--- src/rtl/saltos.sv ---
// -----------------------------------------------------------------------------
// saltos - branch/jump decision unit of the processor control path.
//
// Combines the decoder's 4-bit jump-condition code with the ALU status flags.
// It produces the registered program-counter source select one clock later.
//
// Ports
//   i_Clk            in   1  system clock, rising-edge active
//   i_Rst            in   1  synchronous, active-high reset (select -> PC+1)
//   i_Control_Salto  in   4  jump-condition code from the instruction decoder
//   i_BanEstado      in   3  status flags: [0]=Z zero, [1]=C carry, [2]=N negative
//   o_Salto_PC       out  2  PC source select (registered):
//                              00 PC+1, 01 jump target, 10 return address,
//                              11 hold PC
//
// The decision is purely a function of the current code and flags. HALT is
// not remembered here: the decoder must keep issuing HALT to stay halted.
// -----------------------------------------------------------------------------
module saltos (
    input  logic       i_Clk,
    input  logic       i_Rst,
    input  logic [3:0] i_Control_Salto,
    input  logic [2:0] i_BanEstado,
    output logic [1:0] o_Salto_PC
);

    // PC source select encodings
    localparam logic [1:0] SEL_SEQ    = 2'b00;
    localparam logic [1:0] SEL_TARGET = 2'b01;
    localparam logic [1:0] SEL_RETURN = 2'b10;
    localparam logic [1:0] SEL_HOLD   = 2'b11;

    // Jump-condition codes
    localparam logic [3:0] OP_NOP  = 4'b0000;
    localparam logic [3:0] OP_JMP  = 4'b0001;
    localparam logic [3:0] OP_JZ   = 4'b0010;
    localparam logic [3:0] OP_JNZ  = 4'b0011;
    localparam logic [3:0] OP_JC   = 4'b0100;
    localparam logic [3:0] OP_JNC  = 4'b0101;
    localparam logic [3:0] OP_JN   = 4'b0110;
    localparam logic [3:0] OP_JNN  = 4'b0111;
    localparam logic [3:0] OP_JA   = 4'b1000;
    localparam logic [3:0] OP_JBE  = 4'b1001;
    localparam logic [3:0] OP_JG   = 4'b1010;
    localparam logic [3:0] OP_JLE  = 4'b1011;
    localparam logic [3:0] OP_CALL = 4'b1100;
    localparam logic [3:0] OP_RET  = 4'b1101;
    localparam logic [3:0] OP_HALT = 4'b1110;

    logic       flag_z;
    logic       flag_c;
    logic       flag_n;
    logic       cond_taken;
    logic [1:0] sel_next;
    logic [1:0] sel_reg;

    assign flag_z = i_BanEstado[0];
    assign flag_c = i_BanEstado[1];
    assign flag_n = i_BanEstado[2];

    // Condition evaluation for the flag-dependent codes. Flags a code does
    // not mention never reach its term.
    always_comb begin
        cond_taken = 1'b0;
        case (i_Control_Salto)
            OP_JZ:   cond_taken = flag_z;
            OP_JNZ:  cond_taken = ~flag_z;
            OP_JC:   cond_taken = flag_c;
            OP_JNC:  cond_taken = ~flag_c;
            OP_JN:   cond_taken = flag_n;
            OP_JNN:  cond_taken = ~flag_n;
            OP_JA:   cond_taken = ~flag_c & ~flag_z;   // unsigned above
            OP_JBE:  cond_taken = flag_c | flag_z;     // unsigned below-or-equal
            OP_JG:   cond_taken = ~flag_n & ~flag_z;   // signed greater
            OP_JLE:  cond_taken = flag_n | flag_z;     // signed less-or-equal
            default: cond_taken = 1'b0;
        endcase
    end

    // Select decode. Every code has an explicit arm or falls into the
    // default, so all 128 input combinations give a defined value.
    always_comb begin
        sel_next = SEL_SEQ;
        case (i_Control_Salto)
            OP_NOP:  sel_next = SEL_SEQ;
            OP_JMP,
            OP_CALL: sel_next = SEL_TARGET;
            OP_RET:  sel_next = SEL_RETURN;
            OP_HALT: sel_next = SEL_HOLD;
            OP_JZ, OP_JNZ, OP_JC, OP_JNC, OP_JN, OP_JNN,
            OP_JA, OP_JBE, OP_JG, OP_JLE:
                     sel_next = cond_taken ? SEL_TARGET : SEL_SEQ;
            default: sel_next = SEL_SEQ;   // reserved code 1111
        endcase
    end

    // Single output register. This gives exactly one cycle of latency and
    // no combinational path from the inputs to o_Salto_PC.
    always_ff @(posedge i_Clk) begin
        if (i_Rst) begin
            sel_reg <= SEL_SEQ;
        end else begin
            sel_reg <= sel_next;
        end
    end

    assign o_Salto_PC = sel_reg;

endmodule

--- config.mk ---
export PLATFORM = asap7
export DESIGN_NAME = saltos
export DESIGN_NICKNAME = d
export VERILOG_FILES = /design/src/rtl/saltos.sv
export SDC_FILE = /design/constraint.sdc
export NUM_CORES = 1
export LEC_CHECK = 0
export BUFFER_PORTS_ARGS = -buffer_cell BUFx2_ASAP7_75t_R
export CELL_PAD_IN_SITES_DETAIL_PLACEMENT = 0
export CELL_PAD_IN_SITES_GLOBAL_PLACEMENT = 1
export CORE_AREA = 1 1 5.1 5.3
export CORNER = TC
export CTS_BUF_LIST = BUFx4_ASAP7_75t_R BUFx8_ASAP7_75t_R BUFx16f_ASAP7_75t_R
export DETAILED_ROUTE_END_ITERATION = 16
export DIE_AREA = 0 0 6.1 6.3
export GPL_ROUTABILITY_DRIVEN = 0
export PLACE_DENSITY_LB_ADDON = 0.12
export SYNTH_ARGS = -nofsm -noshare
export SYNTH_HDL_FRONTEND = slang
export SYNTH_SLANG_ARGS = --single-unit
--- constraint.sdc ---
# times in ps, capacitances in fF
create_clock -name i_Clk -period 290 [get_ports i_Clk]
set_input_delay 14.5 -clock i_Clk [delete_from_list [all_inputs] [get_ports i_Clk]]
set_output_delay 14.5 -clock i_Clk [all_outputs]
set_load 1 [all_outputs]
* After elaboration in Yosys (flattened, before gate mapping)
Index checks and enable logic that the tools add are counted.
** Word-level totals
- Output and inout port bits :: 2
- Register bits after elaboration :: 2
- Input port bits :: 9
** Operators by class
- Mux-type cells :: 3
- Eq/ne operators :: 14
- Bitwise gates (word level) :: 7
- Reductions and logical operators :: 2
** Operators by type and width (count)
- 4-bit == test (second input constant) :: 7
- 4-bit by 3-bit == test with 1-bit output (second input constant) :: 4
- 1-bit one-hot mux with 10 select lines :: 1
- 10-bit OR reduction :: 1
- 4-bit by 2-bit == test with 1-bit output (second input constant) :: 2
- 2-bit one-hot mux with 4 select lines :: 1
- 4-bit by 1-bit == test with 1-bit output (second input constant) :: 1
- 1-bit NOT :: 3
- 1-bit AND :: 2
- 1-bit OR :: 2
- 2-bit OR reduction :: 1
- 1-bit 2-to-1 mux :: 1

* Logic depth before layout (Yosys ltp)
Gate-level depths: netlist (run 1).
- Depth in word-level cells :: 5
- Mapped depth :: 6

* Least setup slack after synthesis (run 1)
No wires, ideal clock.
- Path kind :: in2reg
- Start :: in i_Control_Salto[1]
- End :: reg sel_reg[0] (netlist: o_Salto_PC[0])
- Setup time :: 5.6 ps
- Setup slack :: 122.8 ps
- Data arrival time :: 161.6 ps
- Cell stages on the path :: 6
- Data required time :: 284.4 ps
- Buffers on the path :: 1
- Path through :: BUFx6f AND2x4 AO21x2 OA211x2 OA211x2 OR2x2
** Between the ends
- Cells in the longest elaborated chain, start to end :: 4
- Elaborated cells between the ends (all ways) :: 19
** Ends and longest elaborated chain
- start, declared :: line 22 : input logic [3:0] i_Control_Salto,
- 4-bit == test, or another cell as far along :: line 65, 84
- 1-bit one-hot mux with 10 select lines :: line 65 : case (i_Control_Salto)
- 1-bit 2-to-1 mux :: line 92 : sel_next = cond_taken ? SEL_TARGET : SEL_SEQ;
- 2-bit one-hot mux with 4 select lines * :: line 84 : case (i_Control_Salto)
- end signal, assigned :: line 103 : sel_reg <= sel_next;
- end, declared :: line 55 : logic [1:0] sel_reg;
Mark *: on every way between the ends. The rest lies on a longest branch, timed or not.
A chain may end at the register's enable or synchronous reset.

* Worst setup path after layout (run 1)
Ends and elaborated chain as after synthesis.

==> results_dict.tcl, run 1 <==
set metrics [dict create \
    synth-seq-area-share 0.168 \
    cp_data_arrival_time_ps 183 \
    synth_simple_gate_area_frac 0.332 \
    min_period_ps 144 \
    p_leak_nw 3.85 \
    num_antenna_cells 0 \
    die_w_um 6.10 \
    crit_fanout 9 \
    preCtsSetupSlack_ps 102 \
    core_area_um2 16.4 \
    ys_seq_elements 2 \
    grt_usage 0.0244 \
    routed_wirelength_um 67 \
    setup_viol 0 \
    avgViaCountPerCell 4.19 \
    grt_pass1_wl_um 116 \
    area_delta_synth_final_pct 50.8 \
    layout_setup_ws_ps 146 \
    cts_buffer_depth 2 \
    path_cells "BUFx2 -> AND2x4 -> AO21x2 -> OA211x2 -> AO32x1 -> OR2x2" \
    synth_fp_nets 41 \
    crit_type "in -> reg" \
    slew_viol_final 0 \
    wl_m4_um 7 \
    hp-start "i_Rst" \
    slowest_stage "OA211x2" \
    start_kind "primary input" \
    synth_top_area_frac 0.168 \
    cts_buffers 3 \
    max_cap_viol_count 0 \
    grt_pass1_vias 329 \
    hold_depth 3 \
    cts.clk_slew.worst_paths_ps 9 \
    finalHoldViolCount 0 \
    num_vias 310 \
    grt_max_degree 10 \
    die_h_um 6.30 \
    slew_headroom 0.883 \
    synth_comb_area_leader "simple AND/OR/NAND/NOR gates" \
    cts.sinks 2 \
    m2Wirelength_um 23 \
    nets 55 \
    tightest_slew_ps 37.4 \
    synth_compound_gate_area_share 0.290 \
    h-tree-depth 1 \
    yosysWarnings 1 \
    async_flop_share 0 \
    dr.pass1.iters 2 \
    synth_area_per_cell_um2 0.108 \
    holdPathEnd "o_Salto_PC[1]" \
    synthesis.area_um2 3.47 \
    rows 15 \
    io_pins 11 \
    end_kind "register" \
    ant_nets 0 \
    power_density_nw_per_um2 8170 \
    yosysTopAreaCell "DFFHQNx1" \
    tritoncts "built" \
    cp.required_ps 329 \
    ys_types 19 \
    wl_m3_um 29 \
    synthAdderAreaFrac 0 \
    root_buffer "BUFx4" \
    largest_reg_flops 2 \
    die_area_um2 38.4 \
    status "finished, final reports clean" \
    dp_hpwl_um 56.5 \
    yosys.area_share.xor_xnor 0.0462 \
    rsz0062_at_grt "no" \
    wire_per_inst_um 0.905 \
    synth.top_cells.by_area "DFFHQNx1, AND4x2, INVx1" \
    hold_path_class "in -> reg" \
    initial_core_util 0.212 \
    cts_hold_buf 1 \
    vdd_drop_max_mv 1.97 \
    overflow 0 \
    max_freq_mhz 6930 \
    period_share 0.498 \
    yosysMostFrequentCell "INVx1" \
    io_buffers 10 \
    highest_layer "M5" \
    cts-resized-gates 0 \
    finalSetupTns_ps 0 \
    post-cts-setup-buffer-count 0 \
    synthFlopType "DFFHQNx1" \
    drive_gt1_frac 0.591 \
    initialDrtViolationCount 4 \
    drc 0 \
    synthCells 32 \
    max_stage_delay_ps 32 \
    synthTopCellsByCount "INVx1, AND4x2, OA211x2" \
    total_power_w 0.0000428 \
]
[layout by cell type (no fill, tap or decap)]
master and instances:
AND2x4 1, AND3x1 1, AND4x1 1, AND4x2 3
AO211x2 1, AO21x1 1, AO21x2 1, AO32x1 1
BUFx2 11, BUFx4 3, DFFHQNx1 2, INVx1 8
NOR2x1 2, OA211x2 3, OAI21x1 1, OR2x2 1
OR3x1 1, OR4x2 1, XOR2x2 1
[cell type report]
cell class,instances,area (um^2)
Multi-Input combinational cell,20,2.32
Sequential cell,2,0.583
Fill cell,93,11.2
Timing Repair Buffer,11,0.802
Tap cell,30,0.875
Inverter,8,0.350
Clock buffer,3,0.306
[how the worst max path moves through the flow]
stage          slack (ps)          startpoint             to  depth (start not counted)
2_1_floorplan         123  i_Control_Salto[1]  o_Salto_PC[0]                          6
3_3_place_gp          103  i_Control_Salto[1]  o_Salto_PC[0]                          6
3_5_place_dp          102  i_Control_Salto[1]  o_Salto_PC[0]                          6
4_1_cts               146  i_Control_Salto[1]  o_Salto_PC[0]                          6
5_1_grt               142  i_Control_Salto[1]  o_Salto_PC[0]                          6
6_report              146  i_Control_Salto[1]  o_Salto_PC[0]                          6
[per-layer routing]
layer,track usage,up-vias
M1,-,136
M2,0.0398,150
M3,0.0407,19
M4,0.0126,5
M5,0.0294,0
M6,0,0
M7,0,-
[critical path: cells and delay by family]
| kind | cells | cell delay [ps] |
|---|---|---|
| simple gates | 2 | 48 |
| buf+inv | 1 | 27 |
| compound gates | 3 | 92 |
[kinds of logic (layout without fill, tap and decap cells)]
family / count (synthesis) / count (layout)
AND/OR/NAND/NOR: 11 / 11
buffers and inverters: 10 / 22
flip-flops: 2 / 2
AO/OA/AOI/OAI: 8 / 8
XOR/XNOR: 1 / 1
[power by group]
group | total, W | internal (W) | switching (W)
clock | 0.0000223 | 0.0000183 | 0.00000405
sequential | 0.00000916 | 0.00000902 | 0.000000136
combinational | 0.0000113 | 0.00000621 | 0.00000509
[through the flow]
| step | instances | instance area, um^2 | hold slack [ps] | util |
|---|---|---|---|---|
| after floorplan | 32 | 3.47 | 16.6 | - |
| after global placement | 70 | 4.86 | 42.8 | 0.296 |
| after detailed placement | 70 | 4.86 | 41.9 | 0.296 |
| after CTS | 74 | 5.23 | 0.199 | 0.319 |
| after global routing | 74 | 5.23 | 1.47 | 0.319 |
| final | 74 | 5.23 | 0.465 | 0.319 |
Power figures use the tool's default switching activity.
==> inputs of run 2 (changes only) <==
- clock period: 290 -> 150 ps (I/O delays scaled with it)
==> run 2 against run 1 <==
Effect of this change: design area increased by 13%; non-clock buffer count up 7; setup slack got worse by 120 ps; total power grew 100%; core utilization increased by 4.1 points; die area did not move; sequential share of layout area decreased by 1.3 points; hold slack gained 9.3 ps; critical path depth is 4 lower; sequential power up 93%; sequential cell count unchanged; critical endpoint is now o_Salto_PC[0]; largest cell class unchanged; largest power group unchanged.
==> results_dict.tcl, run 2 (synthesized netlist as in run 1, its figures left out) <==
set metrics [dict create \
    grt_pass1_wl_um 123 \
    hold_depth 3 \
    nets 62 \
    grt_max_degree 9 \
    routed_wirelength_um 69 \
    num_vias 338 \
    io_buffers 10 \
    max_cap_viol_count 0 \
    dp_hpwl_um 62.8 \
    period_share 0.838 \
    p_leak_nw 4.71 \
    wl_m3_um 32 \
    wire_per_inst_um 0.852 \
    initialDrtViolationCount 0 \
    cts.clk_slew.worst_paths_ps 9 \
    crit_type "reg -> out" \
    start_kind "register" \
    layout_setup_ws_ps 24.4 \
    mostFrequentLayoutCell "BUFx2" \
    die_w_um 6.10 \
    setup_viol 0 \
    core_area_um2 16.4 \
    grt_usage 0.0258 \
    cts_buffer_depth 2 \
    rsz0062_at_grt "no" \
    tightest_slew_ps 32.3 \
    post-cts-setup-buffer-count 0 \
    end_kind "output pin" \
    h-tree-depth 1 \
    finalSetupTns_ps 0 \
    wl_m4_um 8 \
    status "finished, final reports clean" \
    cts_buffers 3 \
    num_antenna_cells 0 \
    io_pins 11 \
    holdPathEnd "o_Salto_PC[1]" \
    final_cell_mix "BUFx2, INVx1, BUFx3" \
    grt_pass1_vias 363 \
    die_area_um2 38.4 \
    m2Wirelength_um 22 \
    cp_data_arrival_time_ps 118 \
    overflow 0 \
    cts.sinks 2 \
    ant_nets 0 \
    preCtsSetupSlack_ps -20.9 \
    hold_path_class "in -> reg" \
    cts-resized-gates 0 \
    tritoncts "built" \
    max_freq_mhz 7960 \
    area_delta_synth_final_pct 70.2 \
    fillers 102 \
    slew_viol_final 0 \
    min_period_ps 126 \
    largest_reg_flops 2 \
    vdd_drop_max_mv 3.84 \
    finalHoldViolCount 0 \
    slew_headroom 0.899 \
    hp-start "i_Control_Salto[2]" \
    crit_fanout 1 \
    drive_gt1_frac 0.667 \
    avgViaCountPerCell 4.17 \
    initial_core_util 0.212 \
    die_h_um 6.30 \
    root_buffer "BUFx4" \
    power_density_nw_per_um2 14800 \
    cts_hold_buf 2 \
    drc 0 \
    dr.pass1.iters 1 \
    rows 15 \
    cp.required_ps 143 \
]
[run 2: metrics by stage]
stage	instance area [um^2]	std cells	total power [W]	hold WS, ps	util
after global placement	5.45	76	0.0000440	35.1	0.332
final	5.90	81	0.0000876	9.77	0.360
after floorplan	3.60	32	0.0000343	9.55	-
after CTS	5.90	81	0.0000881	9.01	0.360
after detailed placement	5.45	76	0.0000440	34.5	0.332
after global routing	5.90	81	0.0000899	11.1	0.360
[run 2: how the worst max path moves through the flow]
stage	start	end
2_1_floorplan	i_Control_Salto[1]	o_Salto_PC[0]
3_3_place_gp	i_Control_Salto[1]	o_Salto_PC[0]
3_5_place_dp	i_Control_Salto[1]	o_Salto_PC[0]
4_1_cts	o_Salto_PC[0]	o_Salto_PC[0]
5_1_grt	i_Control_Salto[1]	o_Salto_PC[0]
6_report	o_Salto_PC[0]	o_Salto_PC[0]
[run 2: routing by layer]
metal	global-route usage	part of all wire	vias to the layer above
M7	0	0	-
M5	0.0283	0.087	0
M2	0.0408	0.32	166
M1	-	-	150
M6	0	0	0
M3	0.0472	0.46	15
M4	0.0115	0.12	7
[run 2: power by group]
group | internal, W | total [W] | switching, W
Combinational | 0.0000158 | 0.0000266 | 0.0000108
Clock | 0.0000353 | 0.0000433 | 0.00000799
Sequential | 0.0000174 | 0.0000177 | 0.000000266
[run 2: critical path: stages (launching register included)]
cell and delay, ps:
DFFHQNx1 48, INVx1 9, BUFx2 19
[run 2: final cells by class]
class                           instances  area [um^2]  share of cell area
Sequential cell                         2        0.583              0.0988
Inverter                                8        0.365              0.0617
Tap cell                               30        0.875               0.148
Multi-Input combinational cell         20         2.32               0.393
Timing Repair Buffer                   18         1.46               0.247
Clock buffer                            3        0.306              0.0519
==> inputs of run 3 (changes only) <==
- ABC_AREA: unset -> 1
- clock period: 150 -> 120 ps (I/O delays scaled with it)
==> run 3 against run 2 <==
Effect of this change: the run now ends with negative setup slack unresolved; combinational power grew 53%; clock power rose by 24%; area after synthesis is 42% higher; die area unchanged; routed wire length increased by 8.7%; hold slack lost 7.0 ps; first-iteration DRC count is 1 higher; count of clock-buffer cells in the layout unchanged; core utilization rose by 6.3 points; final cell count is 15% higher; critical endpoint is now o_Salto_PC[1]; largest power group unchanged.
==> results_dict.tcl, run 3 <==
set metrics [dict create \
    status "complete, but fails checks" \
    violations "negative setup slack" \
    min_period_ps 123 \
    cp.required_ps 114 \
    yosysMostFrequentCell "INVx1" \
    wire_per_inst_um 0.806 \
    overflow 0 \
    synth_comb_area_leader "simple AND/OR/NAND/NOR gates" \
    synth_fp_nets 55 \
    ys_seq_elements 2 \
    synth-seq-area-share 0.119 \
    num_vias 381 \
    period_share 1.02 \
    dp.cells 88 \
    h-tree-depth 1 \
    cp_data_arrival_time_ps 117 \
    cts_buffer_depth 2 \
    root_buffer "BUFx4" \
    cts_buffers 3 \
    setup_viol 2 \
    path_cells "INVx1 -> BUFx3" \
    slew_viol_final 0 \
    initial_core_util 0.300 \
    fin_util 0.423 \
    yosys.area_share.xor_xnor 0 \
    rsz0062_at_grt "yes" \
    stdcell_count 93 \
    dr.pass1.iters 2 \
    die_w_um 6.10 \
    synth_compound_gate_area_share 0.249 \
    tritoncts "built" \
    yosysTopAreaCell "AOI21x1" \
    nets 74 \
    layout_setup_ws_ps -2.92 \
    max_cap_viol_count 0 \
    synthTopCellsByCount "INVx1, NAND2x1, AOI21x1" \
    vdd_drop_max_mv 5.78 \
    cts.clk_slew.worst_paths_ps 9 \
    io_buffers 10 \
    post-cts-setup-buffer-count 0 \
    synth_area_per_cell_um2 0.107 \
    grt_usage 0.0279 \
    hold_depth 4 \
    io_pins 11 \
    synthCells 46 \
    die_h_um 6.30 \
    crit_fanout 1 \
    p_leak_nw 5.05 \
    yosysWarnings 1 \
    largest_reg_flops 2 \
    tightest_slew_ps 48.8 \
    initialDrtViolationCount 1 \
    synthAdderAreaFrac 0 \
    hold_path_class "in -> reg" \
    synthFlopType "DFFHQNx1" \
    avgViaCountPerCell 4.10 \
    async_flop_share 0 \
    startpoint "o_Salto_PC[1]" \
    cts.sinks 2 \
    synth_top_area_frac 0.142 \
    synthesis.area_um2 4.91 \
    drive_gt1_frac 0.413 \
    rows 15 \
    power_density_nw_per_um2 16700 \
    drc 0 \
    ant_nets 0 \
    synth_simple_gate_area_frac 0.409 \
    mostFrequentLayoutCell "BUFx2" \
    area_delta_synth_final_pct 41.3 \
    slew_headroom 0.847 \
    slowest_stage "DFFHQNx1" \
    crit_type "reg -> out" \
    preCtsSetupSlack_ps -21.9 \
    synth.top_cells.by_area "AOI21x1, NAND2x1, DFFHQNx1" \
    die_area_um2 38.4 \
    ys_types 17 \
    end_kind "output pin" \
    core_area_um2 16.4 \
    grt_pass1_vias 404 \
    routed_wirelength_um 75 \
    grt_pass1_wl_um 140 \
    start_kind "register" \
    hp-start "i_Rst" \
    dp_hpwl_um 71.1 \
    finalHoldViolCount 0 \
    max_freq_mhz 8140 \
    final_cell_mix "BUFx2, INVx1, NAND2x1, AOI21x1, BUFx3" \
    max_stage_delay_ps 48 \
    num_antenna_cells 0 \
    grt_max_degree 7 \
]
[run 3: cell types whose count changed after synthesis, sizes merged, moves of 2 or more]
cell and delta:
NAND2 +10, AOI21 +6, AND4 -4, INV +4, NOR2 +3, OA211 -3, NAND3 +2, OAI21 +2
[run 3: path summary, 6_finish.rpt]
| check | slack [ps] | endpoint |
|---|---|---|
| max | -3 | o_Salto_PC[1] |
| min | 3 | o_Salto_PC[0] |
[run 3: metal layers]
layer | GRT usage | wire length, um
M2 | 0.0580 | 27
M3 | 0.0456 | 33
M7 | 0 | 0
M6 | 0 | 0
M4 | 0.0138 | 8
M5 | 0.0218 | 6
[run 3: cells by family (layout without fill, tap and decap cells)]
family	Yosys count	in the layout
buf+inv	14	31
simple gates	19	19
compound gates	11	11
flops	2	2
[run 3: report_power, final]
part | switching, W | total (W) | internal, W | leakage (nW)
Sequential | 0.000000297 | 0.0000219 | 0.0000216 | 0.448
Combinational | 0.0000233 | 0.0000407 | 0.0000174 | 4.25
Clock | 0.00000950 | 0.0000536 | 0.0000441 | 0.358
[run 3: layout make-up]
type,count,area [um^2]
clock buffer,3,0.306
fill,101,9.46
inverter,12,0.685
multi-input combinational,30,3.24
sequential,2,0.583
tap,30,0.875
timing repair buffer,16,1.25
[run 3: critical path: cells and delay by family, from the launching register on]
kind | cells | cell delay, ps
buf+inv | 2 | 27
flops | 1 | 48
[run 3: per-stage QoR]
step	TNS [ps]	area [um^2]	hold slack [ps]	total power, W
after detailed placement	-31.9	6.46	39.1	0.0000621
final	-5.47	6.94	2.73	0.000116
after global routing	-11.3	6.94	4.79	0.000121
after CTS	-6.30	6.94	2.83	0.000117
after global placement	-33.0	6.46	38.5	0.0000623
after floorplan	0	4.91	12.8	0.0000517
[run 3: timing repair]
action                                 4_1_cts  5_1_grt
resized for setup                            2        0
setup endpoints to repair                    2        2
endpoints found under the hold margin        1        0
hold buffers                                 2        0
gates cloned                                 0        0
